File: src/rtl/gpio_seq_ctrl.sv
// Wishbone control/status front end for the GPIO sequencer: run FSM,
// sticky maskable done interrupt, shadowed prescaler and a completed-run counter.
module gpio_seq_ctrl #(
  parameter logic [31:0] BASE_ADDR       = 32'h3000_0000,
  parameter logic [13:0] PRESCALER_RESET = 14'd1
) (
  input  logic        clk,
  input  logic        rst,
  input  logic        wbs_cyc_i,
  input  logic        wbs_stb_i,
  input  logic        wbs_we_i,
  input  logic [3:0]  wbs_sel_i,
  input  logic [31:0] wbs_adr_i,
  input  logic [31:0] wbs_dat_i,
  output logic        wbs_ack_o,
  output logic [31:0] wbs_dat_o,
  input  logic        done,
  output logic        enable,
  output logic        stop,
  output logic [13:0] prescaler,
  output logic        irq
);

  typedef enum logic [1:0] {
    S_IDLE,
    S_RUN,
    S_COMPLETE,
    S_ABORTING
  } state_e;

  state_e      state_q, state_d;
  logic        ack_q;
  logic [31:0] dat_q, dat_d;
  logic [13:0] shadow_q, shadow_d;
  logic [13:0] presc_q, presc_d;
  logic        auto_q, auto_d;
  logic        irq_en_q, irq_en_d;
  logic        sdone_q, sdone_d;
  logic [15:0] cnt_q, cnt_d;
  logic        done_q;

  logic        req, wr_req, rd_req;
  logic [3:0]  off;
  logic        wr_presc, ctrl_b0, wr_w1c;
  logic        start_wr, abort_wr, done_pulse;
  logic        done_set, cnt_inc, reload;
  logic [13:0] shadow_merge;
  logic        unused_bits;

  assign off      = wbs_adr_i[3:0];
  // Holding off while ack is high forces a one-cycle gap between back-to-back requests.
  assign req      = wbs_cyc_i & wbs_stb_i & ~ack_q & (wbs_adr_i[31:4] == BASE_ADDR[31:4]);
  assign wr_req   = req & wbs_we_i;
  assign rd_req   = req & ~wbs_we_i;
  assign wr_presc = wr_req & (off == 4'h0);
  assign ctrl_b0  = wr_req & (off == 4'h4) & wbs_sel_i[0];
  assign wr_w1c   = wr_req & (off == 4'h8) & wbs_sel_i[0] & wbs_dat_i[0];
  assign start_wr = ctrl_b0 & wbs_dat_i[0];
  assign abort_wr = ctrl_b0 & wbs_dat_i[1];
  assign done_pulse = done & ~done_q;

  assign unused_bits = ^{wbs_dat_i[31:14], wbs_sel_i[3:2]};

  // NOTE: every combinational output gets a default first, so no path can infer a latch.
  always_comb begin
    state_d  = state_q;
    done_set = 1'b0;
    cnt_inc  = 1'b0;
    reload   = 1'b0;
    unique case (state_q)
      S_IDLE: begin
        reload = 1'b1;
        if (start_wr && !abort_wr) state_d = S_RUN;
      end
      S_RUN: begin
        if (abort_wr)        state_d = S_ABORTING;
        else if (done_pulse) state_d = S_COMPLETE;
      end
      S_COMPLETE: begin
        done_set = 1'b1;
        cnt_inc  = 1'b1;
        state_d  = auto_q ? S_RUN : S_IDLE;
      end
      S_ABORTING: state_d = S_IDLE;
      default:    state_d = S_IDLE;
    endcase
  end

  always_comb begin
    shadow_merge = {wbs_sel_i[1] ? wbs_dat_i[13:8] : shadow_q[13:8],
                    wbs_sel_i[0] ? wbs_dat_i[7:0]  : shadow_q[7:0]};
    shadow_d = shadow_q;
    if (wr_presc) shadow_d = (shadow_merge == 14'd0) ? 14'd1 : shadow_merge;

    auto_d   = ctrl_b0 ? wbs_dat_i[2] : auto_q;
    irq_en_d = ctrl_b0 ? wbs_dat_i[3] : irq_en_q;
    presc_d  = reload ? shadow_q : presc_q;
    // Set wins over a same-cycle write-1-to-clear.
    sdone_d  = done_set ? 1'b1 : (wr_w1c ? 1'b0 : sdone_q);
    cnt_d    = (cnt_inc && cnt_q != 16'hFFFF) ? cnt_q + 16'd1 : cnt_q;

    dat_d = 32'd0;
    if (rd_req) begin
      unique case (off)
        4'h0:    dat_d = {18'd0, shadow_q};
        4'h4:    dat_d = {28'd0, irq_en_q, auto_q, 2'b00};
        4'h8:    dat_d = {30'd0, state_q == S_RUN, sdone_q};
        4'hC:    dat_d = {16'd0, cnt_q};
        default: dat_d = 32'd0;
      endcase
    end
  end

  // NOTE: sequential state uses non-blocking assignments so all flops update together.
  always_ff @(posedge clk or posedge rst) begin
    if (rst) begin
      state_q  <= S_IDLE;
      ack_q    <= 1'b0;
      dat_q    <= 32'd0;
      shadow_q <= PRESCALER_RESET;
      presc_q  <= PRESCALER_RESET;
      auto_q   <= 1'b0;
      irq_en_q <= 1'b0;
      sdone_q  <= 1'b0;
      cnt_q    <= 16'd0;
      done_q   <= 1'b0;
    end else begin
      state_q  <= state_d;
      ack_q    <= req;
      dat_q    <= dat_d;
      shadow_q <= shadow_d;
      presc_q  <= presc_d;
      auto_q   <= auto_d;
      irq_en_q <= irq_en_d;
      sdone_q  <= sdone_d;
      cnt_q    <= cnt_d;
      done_q   <= done;
    end
  end

  assign wbs_ack_o = ack_q;
  assign wbs_dat_o = dat_q;
  assign enable    = (state_q == S_RUN);
  assign stop      = (state_q == S_COMPLETE) || (state_q == S_ABORTING);
  assign prescaler = presc_q;
  assign irq       = sdone_q & irq_en_q;

endmodule

File: config.mk
export PLATFORM = asap7
export DESIGN_NAME = gpio_seq_ctrl
export DESIGN_NICKNAME = d
export VERILOG_FILES = /design/src/rtl/gpio_seq_ctrl.sv
export SDC_FILE = /design/constraint.sdc
export NUM_CORES = 1
export LEC_CHECK = 0
export BUFFER_PORTS_ARGS = -buffer_cell BUFx2_ASAP7_75t_R
export CORE_UTILIZATION = 57
export CORNER = TC
export DETAILED_ROUTE_END_ITERATION = 16
export PLACE_DENSITY = 0.88
export SYNTH_ARGS = -nofsm -noshare
export SYNTH_HDL_FRONTEND = slang
export SYNTH_SLANG_ARGS = --single-unit
export TNS_END_PERCENT = 50
File: constraint.sdc
# times in ps, capacitances in fF
create_clock -name clk -period 570 [get_ports clk]
set_clock_uncertainty 5 [all_clocks]
set_input_delay 114 -clock clk [delete_from_list [all_inputs] [get_ports clk]]
set_output_delay 114 -clock clk [all_outputs]
set_load 5 [all_outputs]
Yosys cells after proc, flatten, opt, wreduce, memory -nomap -nowiden

Index checks and enable logic that the tools add are counted.

Word-level logic and storage cells: 62
Register bits after elaboration: 83

Muxes and demuxes: 14
Reduce and logical (&&, ||, !) cells: 9
$add $sub $neg: 1
Eq/ne operators: 10
Bitwise logic cells: 18

Operator list:

| kind                  | count |
|---|---|
| $pmux 16 s4           | 1 |
| $eq 28x26->1 const B  | 1 |
| $add 16x1->16 const B | 1 |
| $mux 16               | 1 |
| $ne 16x16->1 const B  | 1 |
| $and 1x1->1           | 15 |
| $logic_not 14->1      | 1 |
| $mux 14               | 1 |
| $eq 4x4->1 const B    | 2 |
| $mux 8                | 1 |
| $pmux 2 s4            | 1 |
| $mux 2                | 3 |
| $mux 6                | 1 |
| $mux 1                | 5 |
| $eq 2x2->1 const B    | 2 |
| $eq 4x3->1 const B    | 1 |
| $logic_not 4->1       | 1 |
| $ne 3x1->1 const B    | 1 |
| $not 1->1             | 3 |
| $eq 2x1->1 const B    | 1 |
| $logic_and 1x1->1     | 2 |
| $logic_not 2->1       | 1 |
| $ne 2x2->1 const B    | 1 |
| $reduce_and 2->1      | 1 |
| other kinds (3)       | 3 |

Depth between registers and ports, before layout

Depth in word-level cells: 11
Gate-level depth with buffers: 7
Depth with buffers taken out: 6

Worst setup path after synthesis

OpenSTA, ideal clock, no wires.

Kind: input -> register
Start: in wbs_adr_i[26]
End: reg shadow_q[8]
Slack: 182.8 ps
Arrival time: 363.4 ps
Cell stages on the path: 7
Path buffers: 1
Library setup time: 18.8 ps
Cell sequence: OR4x1 OR5x1 OR4x1 OR3x1 BUFx3 NAND2x1 OA21x2

Cells in the longest elaborated chain, start to end: 4

Ends and longest elaborated chain:

| element              | RTL line | source |
|---|---|---|
| start, declared      | 13       | `input logic [31:0] wbs_adr_i,` |
| $eq 28x26->1         | 52       | `assign req = wbs_cyc_i & wbs_stb_i & ~ack_q & (wbs_adr_i[31:4] == BASE_ADDR[31:4]);` |
| $and 1x1->1          | 52       |  |
| $and 1x1->1          | 53       | `assign wr_req = req & wbs_we_i;` |
| $and 1x1->1          | 55       | `assign wr_presc = wr_req & (off == 4'h0);` |
| end signal, assigned | 131      | `shadow_q <= shadow_d;` |
| end, declared        | 34       | `logic [13:0] shadow_q, shadow_d;` |

Every way passes these cells.
A chain may end at the register's enable or synchronous reset.

Final worst setup path

Start: reg state_q[0]
End: out enable

Cells in the longest elaborated chain, start to end: 1

Ends and longest elaborated chain:

| element                | RTL line | source |
|---|---|---|
| start, declared        | 31       | `state_e state_q, state_d;` |
| start signal, assigned | 128      | `state_q <= state_d;` |
| $eq 2x1->1             | 143      | `assign enable = (state_q == S_RUN);` |
| end, declared          | 18       | `output logic enable,` |

Every way passes these cells.

==> impl_metrics.ini <==
[place]
gp_congestion = 0.573
io_buffers = 87
dpl.cell_count = 559
dpl.hpwl_um = 798
placed_area_um2 = 60.5

[logic_synthesis]
synth_comb_area_leader = simple AND/OR/NAND/NOR gates
ys_seq_elements = 67
synth-adder-area-share_pct = 0
synth_cell_types = 28
seq_area_frac_synth_pct = 50.0
yosys_warnings = 1
synth.avg_cell_area_um2 = 0.144
synth_ff_type = DFFASRHQNx1
netlist_area_um2 = 50.8
syn_inst = 352
synth_simple_gate_area_share_pct = 22.4
ys_async_sr_fraction_pct = 100
synthXorXnorAreaFrac_pct = 2.53
synth_compound_area_share_pct = 16.0

[floorplanning]
die_area_um2 = 131
dieHeight_um = 11.4
die_x_um = 11.4
io_pins = 124
start_util_pct = 58.8
fp-row-count = 34
core_area_um2 = 86.3

[route]
drc_errors = 0
wl_um = 1010
wl_per_cell_um = 1.76
vias_per_cell = 6.50
antenna_left = 0
firstDrtPassIters = 4
drt_iter0_drc = 87
vias = 3735

[timing]
final_hold_viol_count = 0
worst_pin_slew_ps = 195
fin_crit_ps = 410
holdWs_ps = 45.6
setup_tns_ps = 0
setup_viol = 0
slew_headroom_pct = 39.0
slew_violations = 0
rsz0062_at_grt = false
max_freq_mhz = 2440
min_period_over_period_pct = 72.0

[setup_path]
reg2reg_depth = 6
worstPathArrival_ps = 291
r2r-end = cnt_q[13]$_DFFE_PP0P_
critical_path_class = reg -> out
crit_path_start = state_q[0]$_DFFE_PP0P_
end_kind = output port
critPathRequiredTime_ps = 451
critPathMaxFanout = 18
r2r_setup_slack_ps = 190
r2r-start = cnt_q[0]$_DFFE_PP0P_
start_kind = flop

[cts]
cts_setup_buffers = 0
cts_buffer_depth = 2
hold_buffers = 0
numCtsBuffers = 9
clk_pin_slew_worst_paths_ps = 32
clk-insertion-delay-late_ps = 62
htree_levels = 3
clock-root-buffer = BUFx2
cts_tree = built
cts_sinks = 67
cts_resized = 0

[cells_and_area]
finish.net_count = 576
layout-drive-gt1-share_pct = 32.9
design_area_um2 = 61.9
area_growth_pct = 22.0
final-instance-count-excl-fill = 575
antenna_cells = 0

[run_status]
status = completed

[worst_hold_path]
hp-start = done
hold_path_depth = 1
hold_end = done_q$_DFF_PP0_
hold_path.class = in -> reg

[pwr]
worst_ir_drop_vdd_mv = 1.66
p_per_area_mw_per_mm2 = 4510
leakagePower_nw = 46.1
finalPower_uw = 279

[global_route]
grt_pass1_wl_um = 1620
grt_max_degree = 44
grt_pass1_vias = 3486
grt_use_total_pct = 9.51
grt_overflow_total = 0

[job]
drv_cap = 0
## routing by layer
metal | wire, µm | global-route usage, %
M5 | 94 | 5.38
M4 | 100 | 2.98
M3 | 496 | 19.0
M6 | 0 | 0
M2 | 322 | 19.6
M7 | 0 | 0
## worst max-delay path, stage by stage, from the launching register on
cell	delay [ps]
DFFASRHQNx1	120
INVx1	26
NAND2x1	28
INVx1	21
BUFx2	32
## sequential cells by signal, indices dropped and copies added (netlist names)
signal / cells
auto_q: 1
irq_en_q: 1
wbs_dat_o: 16
prescaler: 14
shadow_q: 14
wbs_ack_o: 1
cnt_q: 16
state_q: 2
done_q: 1
sdone_q: 1
## stage by stage
step           worst slack, ps  util, %
2_1_floorplan              183        -
3_3_place_gp               148     70.1
3_5_place_dp               145     70.1
6_report                   160     71.8
4_1_cts                    159     71.8
5_1_grt                    144     71.8
## cell usage after synthesis, types with 8 or more instances
| cell | number | area, µm² |
|---|---|---|
| AND2x2 | 20 | 1.75 |
| AOI21x1 | 16 | 1.87 |
| OA21x2 | 24 | 2.45 |
| NAND2x1 | 28 | 2.45 |
| OR3x1 | 19 | 1.66 |
| OR4x1 | 11 | 1.12 |
| DFFASRHQNx1 | 67 | 25.4 |
| XOR2x2 | 8 | 1.28 |
| BUFx2 | 28 | 2.04 |
| AO21x1 | 8 | 0.700 |
| AND3x1 | 16 | 1.40 |
| INVx1 | 49 | 2.14 |
| OAI22x1 | 12 | 1.75 |
| NOR2x1 | 9 | 0.787 |
## power by group
group / leakage [nW] / internal (mW) / switching, mW
combinational: 32.8 / 0.0255 / 0.0417
clock: 1.51 / 0.0364 / 0.0466
sequential: 11.7 / 0.111 / 0.0182
## placed cells by master (no fill, tap or decap)
master / synthesis / routed
AO21x1: 8 / 8
AOI21x1: 16 / 16
BUFx2: 28 / 100
NAND2x1: 28 / 28
DFFASRHQNx1: 67 / 67
OR5x1: 6 / 6
OAI21x1: 7 / 7
NOR3x1: 1 / 1
AND2x2: 20 / 20
NAND3x1: 1 / 1
NOR2x1: 9 / 9
AND3x1: 16 / 16
INVx3: 1 / 2
AO221x1: 1 / 1
INVx2: 0 / 1
OA211x2: 2 / 2
BUFx8: 0 / 1
AOI22x1: 1 / 1
AND4x1: 4 / 4
OR2x2: 6 / 6
OR4x1: 11 / 11
XOR2x2: 8 / 8
OR3x1: 19 / 19
OAI22x1: 12 / 12
BUFx3: 3 / 2
TIELOx1: 1 / 16
BUFx10: 0 / 1
OA21x2: 24 / 24
TIEHIx1: 1 / 67
AND5x1: 2 / 2
INVx1: 49 / 48
## worst max path at each step
stage                                    endpoint  slack (ps)  depth (start not counted)
after global placement     wbs_dat_o[2]$_DFF_PP0_         148                          7
final                                      enable         160                          4
after CTS                                  enable         159                          4
after floorplan           shadow_q[8]$_DFFE_PP0P_         183                          7
after detailed placement  shadow_q[7]$_DFFE_PP0P_         145                          7
after global routing                       enable         144                          4
## area by class of cell
type,instances,area (µm²)
Inverter,50,2.23
Sequential cell,67,25.4
Tap cell,68,1.98
Clock buffer,15,1.33
Tie cell,83,3.63
Timing Repair Buffer,89,6.52
Fill cell,461,24.3
Clock inverter,1,0.0729
Multi-Input combinational cell,202,20.7
## cells by family after synthesis
group           Yosys count
simple gates            123
buf+inv                  81
flops                    67
xor+xnor                  8
compound gates           71
other cells               2
No activity file was read; power rests on OpenSTA's default activity.
